File: src/rtl/pipe_mem_arbiter.sv
// Arbiter sharing one single-ported memory between instruction fetch and data load/store.
// One access in flight at a time, one-cycle acks, combinational stall, watchdog abort on hung accesses.
module pipe_mem_arbiter #(
  parameter int AW             = 32,
  parameter int DW             = 32,
  parameter int MAX_DATA_BURST = 4,
  parameter int TIMEOUT        = 16
) (
  input  logic            clk,
  input  logic            Rst,
  input  logic            if_req,
  input  logic [AW-1:0]   if_addr,
  output logic [DW-1:0]   if_rdata,
  output logic            if_ack,
  input  logic            dm_rd,
  input  logic            dm_wr,
  input  logic [AW-1:0]   dm_addr,
  input  logic [DW-1:0]   dm_wdata,
  input  logic [DW/8-1:0] dm_be,
  output logic [DW-1:0]   dm_rdata,
  output logic            dm_ack,
  output logic            stall,
  output logic            bus_err,
  output logic            mem_req,
  output logic            mem_we,
  output logic [AW-1:0]   mem_addr,
  output logic [DW-1:0]   mem_wdata,
  output logic [DW/8-1:0] mem_be,
  input  logic [DW-1:0]   mem_rdata,
  input  logic            mem_ready
);

  localparam int BEW = DW / 8;
  localparam int BCW = $clog2(MAX_DATA_BURST + 1);
  localparam int WCW = (TIMEOUT > 1) ? $clog2(TIMEOUT + 1) : 1;

  typedef enum logic [1:0] {IDLE, FETCH, DATA} state_t;

  state_t         state, state_nx;
  logic [BCW-1:0] burst_cnt;
  logic [WCW-1:0] wd_cnt;
  logic           dm_any;
  logic           burst_full;
  logic           grant_fetch, grant_data;
  logic           timeout;
  logic           done;

  assign dm_any     = dm_rd | dm_wr;
  assign burst_full = (burst_cnt == BCW'(MAX_DATA_BURST));
  assign timeout    = (TIMEOUT != 0) && (state != IDLE) && !mem_ready &&
                      (wd_cnt == WCW'(TIMEOUT - 1));

  // State register
  always_ff @(posedge clk or negedge Rst) begin
    // NOTE: sequential state uses non-blocking (<=) so every flop samples pre-edge values.
    if (!Rst) state <= IDLE;
    else      state <= state_nx;
  end

  // Next-state and grant decision; the ack cycle never re-arbitrates the still-held request.
  always_comb begin
    // NOTE: defaults first so every path assigns every signal and no latch is inferred.
    state_nx    = state;
    grant_fetch = 1'b0;
    grant_data  = 1'b0;
    case (state)
      IDLE: begin
        if (!if_ack && !dm_ack) begin
          if (dm_any && !(burst_full && if_req)) begin
            grant_data = 1'b1;
            state_nx   = DATA;
          end else if (if_req) begin
            grant_fetch = 1'b1;
            state_nx    = FETCH;
          end
        end
      end
      FETCH, DATA: if (mem_ready || timeout) state_nx = IDLE;
      default:     state_nx = IDLE;
    endcase
  end

  // Output decode
  always_comb begin
    done  = (state != IDLE) && (mem_ready || timeout);
    stall = Rst & ((if_req & ~if_ack) | (dm_any & ~dm_ack));
  end

  // Memory-side registers, acks, returned data and counters
  always_ff @(posedge clk or negedge Rst) begin
    if (!Rst) begin
      mem_req   <= 1'b0;
      mem_we    <= 1'b0;
      mem_addr  <= '0;
      mem_wdata <= '0;
      mem_be    <= '0;
      if_ack    <= 1'b0;
      dm_ack    <= 1'b0;
      bus_err   <= 1'b0;
      if_rdata  <= '0;
      dm_rdata  <= '0;
      burst_cnt <= '0;
      wd_cnt    <= '0;
    end else begin
      if_ack  <= 1'b0;
      dm_ack  <= 1'b0;
      bus_err <= 1'b0;

      if (grant_data) begin
        mem_req   <= 1'b1;
        mem_we    <= dm_wr;
        mem_addr  <= dm_addr;
        mem_wdata <= dm_wdata;
        mem_be    <= dm_wr ? dm_be : {BEW{1'b1}};
        wd_cnt    <= '0;
        if (!burst_full) burst_cnt <= burst_cnt + BCW'(1);
      end else if (grant_fetch) begin
        mem_req   <= 1'b1;
        mem_we    <= 1'b0;
        mem_addr  <= if_addr;
        mem_be    <= {BEW{1'b1}};
        wd_cnt    <= '0;
        burst_cnt <= '0;
      end else if (done) begin
        mem_req <= 1'b0;
        bus_err <= timeout;
        if (state == FETCH) begin
          if_ack   <= 1'b1;
          if_rdata <= timeout ? '0 : mem_rdata;
        end else begin
          dm_ack <= 1'b1;
          if (!mem_we) dm_rdata <= timeout ? '0 : mem_rdata;
        end
      end else if ((state != IDLE) && (TIMEOUT != 0)) begin
        wd_cnt <= wd_cnt + WCW'(1);
      end
    end
  end

endmodule

File: config.mk
export PLATFORM = asap7
export DESIGN_NAME = pipe_mem_arbiter
export DESIGN_NICKNAME = d
export VERILOG_FILES = /design/src/rtl/pipe_mem_arbiter.sv
export SDC_FILE = /design/constraint.sdc
export NUM_CORES = 1
export LEC_CHECK = 0
export ABC_AREA = 1
export BUFFER_PORTS_ARGS = -buffer_cell BUFx3_ASAP7_75t_R
export CAP_MARGIN = 10
export CORE_UTILIZATION = 35
export CORNER = WC
export CTS_CLUSTER_DIAMETER = 20
export DETAILED_ROUTE_END_ITERATION = 10
export GPL_TIMING_DRIVEN = 0
export PLACE_DENSITY = 0.69
export SLEW_MARGIN = 30
export SYNTH_ARGS = -nofsm -noshare
export SYNTH_HDL_FRONTEND = slang
export SYNTH_SLANG_ARGS = --single-unit
File: constraint.sdc
# times in ps, capacitances in fF
create_clock -name clk -period 397 [get_ports clk]
set_input_delay 39.7 -clock clk [delete_from_list [all_inputs] [get_ports clk]]
set_output_delay 39.7 -clock clk [all_outputs]
set_load 1 [all_outputs]
==> results.env, run 1 <==
CRITICAL_PATH_ARRIVAL_PS=510
CTS.PATH.MAX_BUFFERS=2
SETUP-VIOLATIONS-FINAL=93
DRT.ANTENNA.VIOLATING_NETS=0
ENDPOINT_OF_THE_WORST_SLACK_REG_TO_REG_TIMING_PATH='mem_wdata[20]$_DFFE_PN0P_'
WHS_PATH_DEPTH=5
DETAIL_ROUTE.WIRELENGTH.M2_UM=1200
MAXSLEWHEADROOM_PCT=50.1
NUM_VIAS=10783
FINAL-MAX-SLEW-VIOLATION-COUNT=0
GR-TOTAL-OVERFLOW=0
CTS_BUFFERS=17
DIE_W_UM=20.0
CRIT_REQUIRED_PS=489
DIEHEIGHT_UM=20.0
ROUTE.M3.WL_UM=1870
FLOORPLAN.ROWS=66
CP_CELL_SEQUENCE='NAND2x2 > NOR2x2 > AOI21x1 > BUFx6f > NAND3x2 > BUFx6f > BUFx12f > OA21x2'
LEAKAGE_nW=2110
BOUNDARYPINS=276
GRT_FIRST_PASS_WIRELENGTH_UM=5070
WORST_SKEW_LATE_LATENCY_PS=125
WORSTMARGINPINSLEW_PS=160
CPPEAKSTAGEDELAY_PS=103
FULL_DIE_AREA_UM2=401
FINAL_COMMON_CELL='BUFx2_ASAP7_75t_R'
COMMONEST_NON_FILL_NON_TAP_CELLS_IN_THE_LAYOUT='419 x BUFx2_ASAP7_75t_R, 289 x BUFx3_ASAP7_75t_R, 183 x INVx1_ASAP7_75t_R, 147 x DFFASRHQNx1_ASAP7_75t_R, 147 x TIEHIx1_ASAP7_75t_R'
WORST_MIN_DELAY_PATH_ENDPOINT='mem_addr[18]$_DFFE_PN0P_'
SYN2LAYOUT_AREA_GROWTH_PCT=70.8
DRT_WL_TOTAL_UM=3560
RUN_STATUS='finished with violations'
POSTSYNTHCELLCOUNT=769
FINISH.UTILIZATION_PCT=60.5
FINALCRITPERIODSHARE_PCT=105
HP-CLASS='input pin to register'
WORST_IR_DROP_VDD_V=0.00419
SYNTH-ASYNC-RESET-RATIO_PCT=100
M4_WIRELENGTH_UM=297
RSZ0062_AT_GRT='yes'
FIN_CRIT_PS=419
WORST-PATH-MAX-FANOUT=10
FINAL.SETUP.WORST_SLACK_PS=-21.7
HOLD_PATH_ORIGIN='if_addr[18]'
WORSTSETUPSTARTPOINTTYPE='register'
MAX-CAP-VIOLATIONS=0
GR-USAGE-ALL-LAYERS_PCT=9.84
YOSYS.CELL_TYPES.COUNT=30
ANTENNADIODECOUNT=0
ROUTED_VIA_DENSITY=6.03
GRT_START_MAX_NET_PINS=58
CTS_NUM_SINKS=147
CLOCK_TREE_FROM_TRITONCTS='done'
SLOWEST_STAGE='DFFASRHQNx1_ASAP7_75t_R'
FIRST_GLOBAL_VIAS=9888
SYN-CELL-AREA_UM2=114
PLACEMENT.SETUP.WORST_SLACK_PS=-74.7
FAILED_CHECKS='negative setup slack'
CTS_HTREE_LEVELS=4
PWR_DENSITY_CELL_nW_PER_UM2=12100
CLOCKROOTBUFFER='BUFx4_ASAP7_75t_R'
CRIT-REG2REG-LAUNCH='burst_cnt[0]$_DFFE_PN0P_'
GP_CONGESTION=0.555
WIRE_PER_INST_UM=1.99
RRSETUPSLACK_PS=-22
INITIAL_UTILIZATION_PCT=35.4
RR_WORST_DEPTH=8
DRC_ERRORS=0
NUM-NETS-FINAL=1783
HPWLAFTERDP_UM=2210
LAYOUT-DRIVE-GT1-SHARE_PCT=53.3
COREAREA_UM2=320
YS.WARNINGS.COUNT=1
WORST_SETUP_HOLD_PATH_CLK_SLEW_PS=25
CP-END-KIND='register'
PORT_BUFFERS=274
SYNTH_SEQUENTIAL_AREA_RATIO_PCT=49.1
HOLD_VIOL_FINAL=0
WORST_CASE_CLOCK_SKEW_PS=8.73
CRITICAL-PATH-TOP-CELL-BY-COUNT='BUFx6f_ASAP7_75t_R'
FMAX_GHz=2.39
DETAIL_ROUTE.FIRST_PASS.ITERATIONS=4
POSTSYNTH.TOPFLOPCELL='DFFASRHQNx1_ASAP7_75t_R'
FIRST_ITER_VIOLATIONS=172
CRITICAL_PATH_CLASS='register to register'
SYN_AREA_PER_CELL_UM2=0.148
SEQ_CELLS_POST_SYNTH=147
## synth_stat cells (3+ instances only)
cell,instances,area share [%]
AOI22x1_ASAP7_75t_R,37,4.7
DFFASRHQNx1_ASAP7_75t_R,147,49
OAI21x1_ASAP7_75t_R,101,10
AND2x2_ASAP7_75t_R,6,0.46
BUFx2_ASAP7_75t_R,20,1.3
NAND2x1_ASAP7_75t_R,69,5.3
NOR2x1_ASAP7_75t_R,6,0.46
NAND3x1_ASAP7_75t_R,34,4.8
AOI21x1_ASAP7_75t_R,38,3.9
BUFx6f_ASAP7_75t_R,10,1.3
BUFx3_ASAP7_75t_R,16,1.2
AO21x1_ASAP7_75t_R,6,0.46
INVx1_ASAP7_75t_R,187,7.2
AND4x1_ASAP7_75t_R,34,3.1
BUFx12f_ASAP7_75t_R,3,0.69
OA21x2_ASAP7_75t_R,33,3.0
BUFx4f_ASAP7_75t_R,5,0.51
## critical path: cells and delay by family (launching register included)
family	cells	cell delay, ps
AOI/OAI and AO/OA	2	65
buffers and inverters	3	114
DFF	1	103
and+or+nand+nor	3	96
## layer usage
layer | vias up | global-route usage, % | part of all wire [%]
M7 | - | 0 | 0
M6 | 0 | 0 | 0
M5 | 0 | 4.01 | 5.5
M4 | 196 | 3.10 | 8.3
M3 | 706 | 20.1 | 52
M2 | 5854 | 21.0 | 34
M1 | 4027 | - | -
## worst max path at each step
stage | cells after the start | from | to
after floorplan | 8 | burst_cnt[0]$_DFFE_PN0P_ | mem_addr[0]$_DFFE_PN0P_
after global placement | 3 | Rst | stall
after detailed placement | 7 | burst_cnt[0]$_DFFE_PN0P_ | mem_addr[24]$_DFFE_PN0P_
after CTS | 8 | burst_cnt[0]$_DFFE_PN0P_ | mem_wdata[11]$_DFFE_PN0P_
after global routing | 5 | dm_ack$_DFF_PN0_ | stall
final | 8 | burst_cnt[0]$_DFFE_PN0P_ | mem_wdata[20]$_DFFE_PN0P_
## stage by stage
| step | instance area [um^2] | cells | total power, W | TNS, ps | hold WS, ps |
|---|---|---|---|---|---|
| floorplan | 120 | 915 | 0.00140 | -750 | 11.5 |
| global placement | 148 | 1321 | 0.00177 | -4966 | 72.4 |
| detailed placement | 149 | 1323 | 0.00178 | -5385 | 55.6 |
| CTS | 181 | 1662 | 0.00223 | -1114 | -52.7 |
| global route | 194 | 1789 | 0.00242 | -2177 | 0.181 |
| finish | 194 | 1789 | 0.00234 | -1059 | 5.09 |
## repair_timing
action | 4_1_cts | 5_1_grt
setup endpoints to repair | 140 | 142
hold endpoints to repair | 282 | 68
hold buffers | 278 | 104
setup buffers | 20 | 20
cloned | 10 | 4
pin swaps | 17 | 26
## report_power, final
group          internal, W  switching (W)
Sequential        0.000590       0.000114
Combinational     0.000680       0.000654
Clock             0.000160       0.000143
Total              0.00143       0.000910
## area by class of cell
cell class	instances	area, um^2
Fill cell	1463	126
Timing Repair Buffer	710	58.8
Sequential cell	147	55.7
Multi-Input combinational cell	379	47.8
Inverter	189	8.40
Buffer	54	8.34
Tie cell	147	6.43
Tap cell	132	3.85
Clock buffer	19	3.65
Clock inverter	12	1.01
## kinds of logic after synthesis
group                  synth area share, %
AOI/OAI and AO/OA                     23.0
buffers and inverters                 12.3
DFF                                   49.1
other                               0.0385
and+or+nand+nor                       15.6
## registers in the layout, indices dropped and copies added, names as in the netlist, 2 cells and up
name	flops
mem_be	4
burst_cnt	3
mem_wdata	32
dm_rdata	32
state	2
wd_cnt	5
mem_addr	32
if_rdata	32
No activity file was read; power rests on OpenSTA's default activity.
==> run 2, diff against run 1 <==
--- a/config.mk
+++ b/config.mk
@@ -13,7 +13,7 @@
 export CTS_CLUSTER_DIAMETER = 20
 export DETAILED_ROUTE_END_ITERATION = 10
 export GPL_TIMING_DRIVEN = 0
-export PLACE_DENSITY = 0.69
+export PLACE_DENSITY = 0.67
 export SLEW_MARGIN = 30
 export SYNTH_ARGS = -nofsm -noshare
 export SYNTH_HDL_FRONTEND = slang
==> constraint.sdc (replaced) <==
# times in ps, capacitances in fF
create_clock -name clk -period 470 [get_ports clk]
set_input_delay 47 -clock clk [delete_from_list [all_inputs] [get_ports clk]]
set_output_delay 47 -clock clk [all_outputs]
set_load 1 [all_outputs]
==> run 2 against run 1 <==
The run now ends clean. Clock skew is 1.0 ps higher. Register-to-register slack better by 40 ps. Combinational power is 30% lower. First-iteration DRC count is 36% lower. Global-route usage is 0.36 points lower. Highest routed layer unchanged.
==> results.env, run 2 (synthesis gave the netlist of run 1 again) <==
FINAL_COMMON_CELL='BUFx2_ASAP7_75t_R'
CRITICAL-PATH-TOP-CELL-BY-COUNT='AOI21x1_ASAP7_75t_R'
DIEHEIGHT_UM=20.0
ANTENNADIODECOUNT=0
FIRST_GLOBAL_VIAS=9649
PORT_BUFFERS=274
CRIT-REG2REG-LAUNCH='if_ack$_DFF_PN0_'
ROUTED_VIA_DENSITY=5.99
COMMONEST_NON_FILL_NON_TAP_CELLS_IN_THE_LAYOUT='339 x BUFx2_ASAP7_75t_R, 292 x BUFx3_ASAP7_75t_R, 185 x INVx1_ASAP7_75t_R, 147 x DFFASRHQNx1_ASAP7_75t_R, 147 x TIEHIx1_ASAP7_75t_R'
CP-END-KIND='register'
TIMING.SETUP.TNS_PS=0
FIRST_ITER_VIOLATIONS=110
FINALINSTANCEAREA_UM2=178
DRT.ANTENNA.VIOLATING_NETS=0
WORST_SKEW_LATE_LATENCY_PS=126
GP_CONGESTION=0.557
NUM_VIAS=10044
POWER_FRAC_COMB_PCT=52.5
DETAIL_ROUTE.FIRST_PASS.ITERATIONS=4
CLOCKROOTBUFFER='BUFx4_ASAP7_75t_R'
HPWLAFTERDP_UM=2190
COREAREA_UM2=320
INITIAL_UTILIZATION_PCT=35.4
GR-TOTAL-OVERFLOW=0
CPPEAKSTAGEDELAY_PS=110
NETSWITCHINGFRACTION_PCT=38.7
CLOCK_TREE_FROM_TRITONCTS='done'
MAX-CAP-VIOLATIONS=0
BOUNDARYPINS=276
SYN2LAYOUT_AREA_GROWTH_PCT=56.5
LEAKAGE_nW=1820
CRITICAL-PATH-TOP-DELAY-FAMILY='buffers and inverters'
DRC_ERRORS=0
FINAL-MAX-SLEW-VIOLATION-COUNT=0
CRIT_START='if_ack$_DFF_PN0_'
FIN_CRIT_PS=452
PLACED_AREA_UM2=149
TOTAL_POWER_W=0.00180
GR-USAGE-ALL-LAYERS_PCT=9.47
HOLD_VIOL_FINAL=0
RUN_STATUS='finished clean'
FULL_DIE_AREA_UM2=401
WORSTSETUPSTARTPOINTTYPE='register'
HOLD_PATH_ORIGIN='mem_rdata[12]'
SETUP-VIOLATIONS-FINAL=0
WORST-PATH-MAX-FANOUT=10
RSZ0062_AT_GRT='yes'
GRT_START_MAX_NET_PINS=57
CLKPWRFRAC_PCT=14.6
CRIT_REQUIRED_PS=558
DRT_WL_TOTAL_UM=3180
SLOWEST_STAGE='DFFASRHQNx1_ASAP7_75t_R'
CTS.PATH.MAX_BUFFERS=2
CTS_BUFFERS=17
HP-CLASS='input pin to register'
DIE_W_UM=20.0
CTS_NUM_SINKS=147
MAXSLEWHEADROOM_PCT=54.3
CTS_HTREE_LEVELS=4
WORST_IR_DROP_VDD_V=0.00331
CRITICAL_PATH_ARRIVAL_PS=540
LAYOUT-DRIVE-GT1-SHARE_PCT=47.5
POWER.NET_SWITCHING_W=0.000695
WORST_SETUP_HOLD_PATH_CLK_SLEW_PS=26
POWER.INTERNAL_W=0.00110
PATH_BUF_INV=3
FLOORPLAN.ROWS=66
PWR_DENSITY_CELL_nW_PER_UM2=10100
POWER.SEQUENTIAL.FRACTION_PCT=33.0
FINALCRITPERIODSHARE_PCT=96.2
WORSTMARGINPINSLEW_PS=146
HOLD_WS_PS=7.64
GRT_FIRST_PASS_WIRELENGTH_UM=4890
WORST_CASE_CLOCK_SKEW_PS=9.73
CP_CELL_SEQUENCE='NAND2x1 > AOI21x1 > AND2x2 > INVx1 > BUFx3 > BUFx4f > AOI21x1 > AOI22x1'
NUM-NETS-FINAL=1672
WIRE_PER_INST_UM=1.90
FMAX_GHz=2.21
CRITICAL_PATH_CLASS='register to register'
run 2: cell types whose count changed in the layout (fill, tap and decap cells not counted), sizes merged:
cell | before | now
BUF | 783 | 673
INV | 201 | 198
CKINVDC | 0 | 1
run 2: worst min-delay path: cells and delay by family:
kind            cells  cell delay (ps)
simple gates        1               19
buf+inv             3               75
compound gates      1               14
run 2: power groups by stage:
stage	combinational [W]	sequential [W]	clock (W)
6_report	0.000942	0.000592	0.000261
5_1_grt	0.000993	0.000600	0.000274
4_1_cts	0.000934	0.000591	0.000265
3_5_place_dp	0.000901	0.000596	0
3_3_place_gp	0.000892	0.000596	0
2_1_floorplan	0.000596	0.000584	0
run 2: routing by layer:
layer	vias up	wire (um)	global-route usage, %
M7	-	0	0
M6	0	0	0
M5	0	190	3.85
M4	200	279	3.36
M3	598	1610	19.7
M2	5423	1100	19.5
M1	3823	-	-
run 2: final timing paths:
path	end	slack, ps	cells past startpoint
worst max register to register	mem_addr[11]$_DFFE_PN0P_	18	8
max in group asynchronous	mem_addr[20]$_DFFE_PN0P_	382	5
min in group asynchronous	if_rdata[25]$_DFFE_PN0P_	18	5
worst min register to register	if_rdata[9]$_DFFE_PN0P_	82	1
worst min-delay path	dm_rdata[12]$_DFFE_PN0P_	8	5
worst max-delay path	mem_addr[11]$_DFFE_PN0P_	18	8
run 2: area by class of cell:
| cell class | instances | area, um^2 |
|---|---|---|
| Fill cell | 1564 | 143 |
| Sequential cell | 147 | 55.7 |
| Timing Repair Buffer | 599 | 48.7 |
| Multi-Input combinational cell | 379 | 44.0 |
| Inverter | 189 | 8.33 |
| Tie cell | 147 | 6.43 |
| Buffer | 54 | 5.76 |
| Clock buffer | 20 | 3.85 |
| Tap cell | 132 | 3.85 |
| Clock inverter | 10 | 1.12 |
run 2: repair_timing:
| item | 4_1_cts | 5_1_grt |
|---|---|---|
| setup buffers | 0 | 3 |
| pin swaps | 1 | 3 |
| setup endpoints to repair | 19 | 50 |
| cloned | 0 | 1 |
| hold buffers | 272 | 48 |
| endpoints found under the hold margin | 282 | 47 |
run 2: metrics by stage:
step	setup WS, ps	cells	util (%)
2_1_floorplan	47.0	915	-
3_3_place_gp	-68.8	1321	46.1
3_5_place_dp	1.97	1323	46.4
4_1_cts	6.92	1625	54.2
5_1_grt	-2.72	1677	55.5
6_report	17.8	1677	55.5
==> run 3, diff against run 2 <==
==> constraint.sdc (replaced) <==
# times in ps, capacitances in fF
create_clock -name clk -period 550 [get_ports clk]
set_input_delay 55 -clock clk [delete_from_list [all_inputs] [get_ports clk]]
set_output_delay 55 -clock clk [all_outputs]
set_load 1 [all_outputs]
==> run 3 against run 2 <==
Utilization down 0.99 points. Die area unchanged. Setup slack improved by 34 ps. Combinational power decreased by 11%. Worst hold slack gained 0.056 ps. Routed wire length shrank 4.1%. Non-clock buffer count down 39. Highest routed layer unchanged.
==> results.env, run 3 (synthesis gave the netlist of run 1 again) <==
RR_WORST_DEPTH=7
GP_CONGESTION=0.557
DETAIL_ROUTE.FIRST_PASS.ITERATIONS=4
WORSTMARGINPINSLEW_PS=142
CTS_HOLD_BUF=271
MAX-CAP-VIOLATIONS=0
WIRE_PER_INST_UM=1.86
CRITICAL_PATH_CLASS='register to register'
WORST_CASE_CLOCK_SKEW_PS=9.52
POST-CTS-SETUP-BUFFERS=0
SYN2LAYOUT_AREA_GROWTH_PCT=53.7
WORST_SKEW_LATE_LATENCY_PS=126
FULL_DIE_AREA_UM2=401
CPPEAKSTAGEDELAY_PS=110
RSZ0062_AT_GRT='no'
CRIT_REQUIRED_PS=641
DRT.ANTENNA.VIOLATING_NETS=0
PATH_BUF_INV=3
INSTANCES_NO_FILL=1637
LAYOUT.FILLER_CELLS=1608
CRITICAL-PATH-TOP-CELL-BY-COUNT='BUFx2_ASAP7_75t_R'
SETUP-VIOLATIONS-FINAL=0
DRC_ERRORS=0
GR-USAGE-ALL-LAYERS_PCT=9.42
CRITICAL-PATH-TOP-DELAY-FAMILY='buffers and inverters'
NUM-NETS-FINAL=1632
FMAX_GHz=2.01
DRT_WL_TOTAL_UM=3050
PLACED_CELLS=1323
PLACED_AREA_UM2=149
FIRST_ITER_VIOLATIONS=108
WORST-PATH-MAX-FANOUT=10
FINAL-MAX-SLEW-VIOLATION-COUNT=0
FIN_CRIT_PS=498
CRITICAL_PATH_DEPTH=7
LAYOUT-DRIVE-GT1-SHARE_PCT=46.0
DETAIL_ROUTE.WIRELENGTH.M2_UM=1070
CRITICAL_PATH_ARRIVAL_PS=589
RUN_STATUS='finished clean'
GRT_START_MAX_NET_PINS=57
WORST_IR_DROP_VDD_V=0.00279
INITIAL_UTILIZATION_PCT=35.4
ROUTE.M3.WL_UM=1530
GRT_FIRST_PASS_WIRELENGTH_UM=4880
CTS.PATH.MAX_BUFFERS=2
TIMING.SETUP.TNS_PS=0
HOLD_WS_PS=7.70
FINAL_COMMON_CELL='BUFx2_ASAP7_75t_R'
CTS_HTREE_LEVELS=4
CTS_NUM_SINKS=147
PWR_DENSITY_CELL_nW_PER_UM2=8950
M4_WIRELENGTH_UM=261
HOLD_VIOL_FINAL=0
NUM_VIAS=9805
WORSTSETUPSTARTPOINTTYPE='register'
FIRST_GLOBAL_VIAS=9716
COREAREA_UM2=320
CTS_BUFFERS=17
BOUNDARYPINS=276
ANTENNADIODECOUNT=0
CP_CELL_SEQUENCE='NAND2x1 > INVx1 > NAND3x2 > BUFx2 > AOI21x1 > AOI22x1 > BUFx2'
FINALCRITPERIODSHARE_PCT=90.6
HPWLAFTERDP_UM=2190
DIEHEIGHT_UM=20.0
WORST_SETUP_HOLD_PATH_CLK_SLEW_PS=27
HP-CLASS='input pin to register'
DIE_W_UM=20.0
LEAKAGE_nW=1770
PLACEMENT.SETUP.WORST_SLACK_PS=82.0
CLOCK_TREE_FROM_TRITONCTS='done'
PORT_BUFFERS=274
FINAL.SETUP.WORST_SLACK_PS=51.8
WHS_PATH_DEPTH=5
ROUTED_VIA_DENSITY=5.99
MAXSLEWHEADROOM_PCT=55.6
CP-END-KIND='register'
FLOORPLAN.ROWS=66
CLOCKROOTBUFFER='BUFx4_ASAP7_75t_R'
GR-TOTAL-OVERFLOW=0
SLOWEST_STAGE='DFFASRHQNx1_ASAP7_75t_R'
FINALINSTANCEAREA_UM2=175
COMMONEST_NON_FILL_NON_TAP_CELLS_IN_THE_LAYOUT='304 x BUFx2_ASAP7_75t_R, 289 x BUFx3_ASAP7_75t_R, 187 x INVx1_ASAP7_75t_R, 147 x DFFASRHQNx1_ASAP7_75t_R, 147 x TIEHIx1_ASAP7_75t_R'
==> run 3: tightest hold or removal path, cell delays in order <==
cell and delay [ps]:
BUFx2_ASAP7_75t_R 24, BUFx3_ASAP7_75t_R 26, AND4x1_ASAP7_75t_R 25, INVx1_ASAP7_75t_R 13, OAI21x1_ASAP7_75t_R 12
==> run 3: power breakdown <==
| group | internal, W | switching [W] | total, W |
|---|---|---|---|
| registers | 0.000426 | 0.0000789 | 0.000505 |
| logic | 0.000417 | 0.000417 | 0.000834 |
| clock network | 0.000121 | 0.000102 | 0.000223 |
==> run 3: metal layers <==
metal	track usage, %	share of wire, %	up-vias
M6	0	0	0
M1	-	-	3740
M7	0	0	-
M5	3.96	6.3	0
M3	19.5	50	564
M2	19.3	35	5311
M4	3.36	8.5	190
==> run 3: layout make-up <==
class                   instances  area [um^2]  share of cell area [%]
multi-input cells             378         43.8                    25.1
repair buffers                560         45.7                    26.2
clock inverters                10         1.12                   0.643
inverters                     189         8.30                    4.75
plain buffers                  54         5.69                    3.26
well taps                     132         3.85                    2.21
flip-flops and latches        147         55.7                    31.9
clock buffers                  20         3.85                    2.21
tie cells                     147         6.43                    3.68
==> run 3: path summary, 6_finish.rpt <==
path | start | endpoint | slack (ps)
worst max register to register | if_ack$_DFF_PN0_ | mem_addr[15]$_DFFE_PN0P_ | 52
max in group asynchronous | Rst | mem_addr[20]$_DFFE_PN0P_ | 454
min in group asynchronous | Rst | dm_rdata[23]$_DFFE_PN0P_ | 26
worst min register to register | if_rdata[9]$_DFFE_PN0P_ | if_rdata[9]$_DFFE_PN0P_ | 81
worst min-delay path | mem_rdata[28] | if_rdata[28]$_DFFE_PN0P_ | 8
worst max-delay path | if_ack$_DFF_PN0_ | mem_addr[15]$_DFFE_PN0P_ | 52
==> run 3: stage by stage <==
stage / util, % / total power [W]
floorplan: - / 0.00101
global placement: 46.1 / 0.00127
detailed placement: 46.4 / 0.00128
CTS: 54.2 / 0.00157
global route: 54.5 / 0.00163
finish: 54.5 / 0.00156
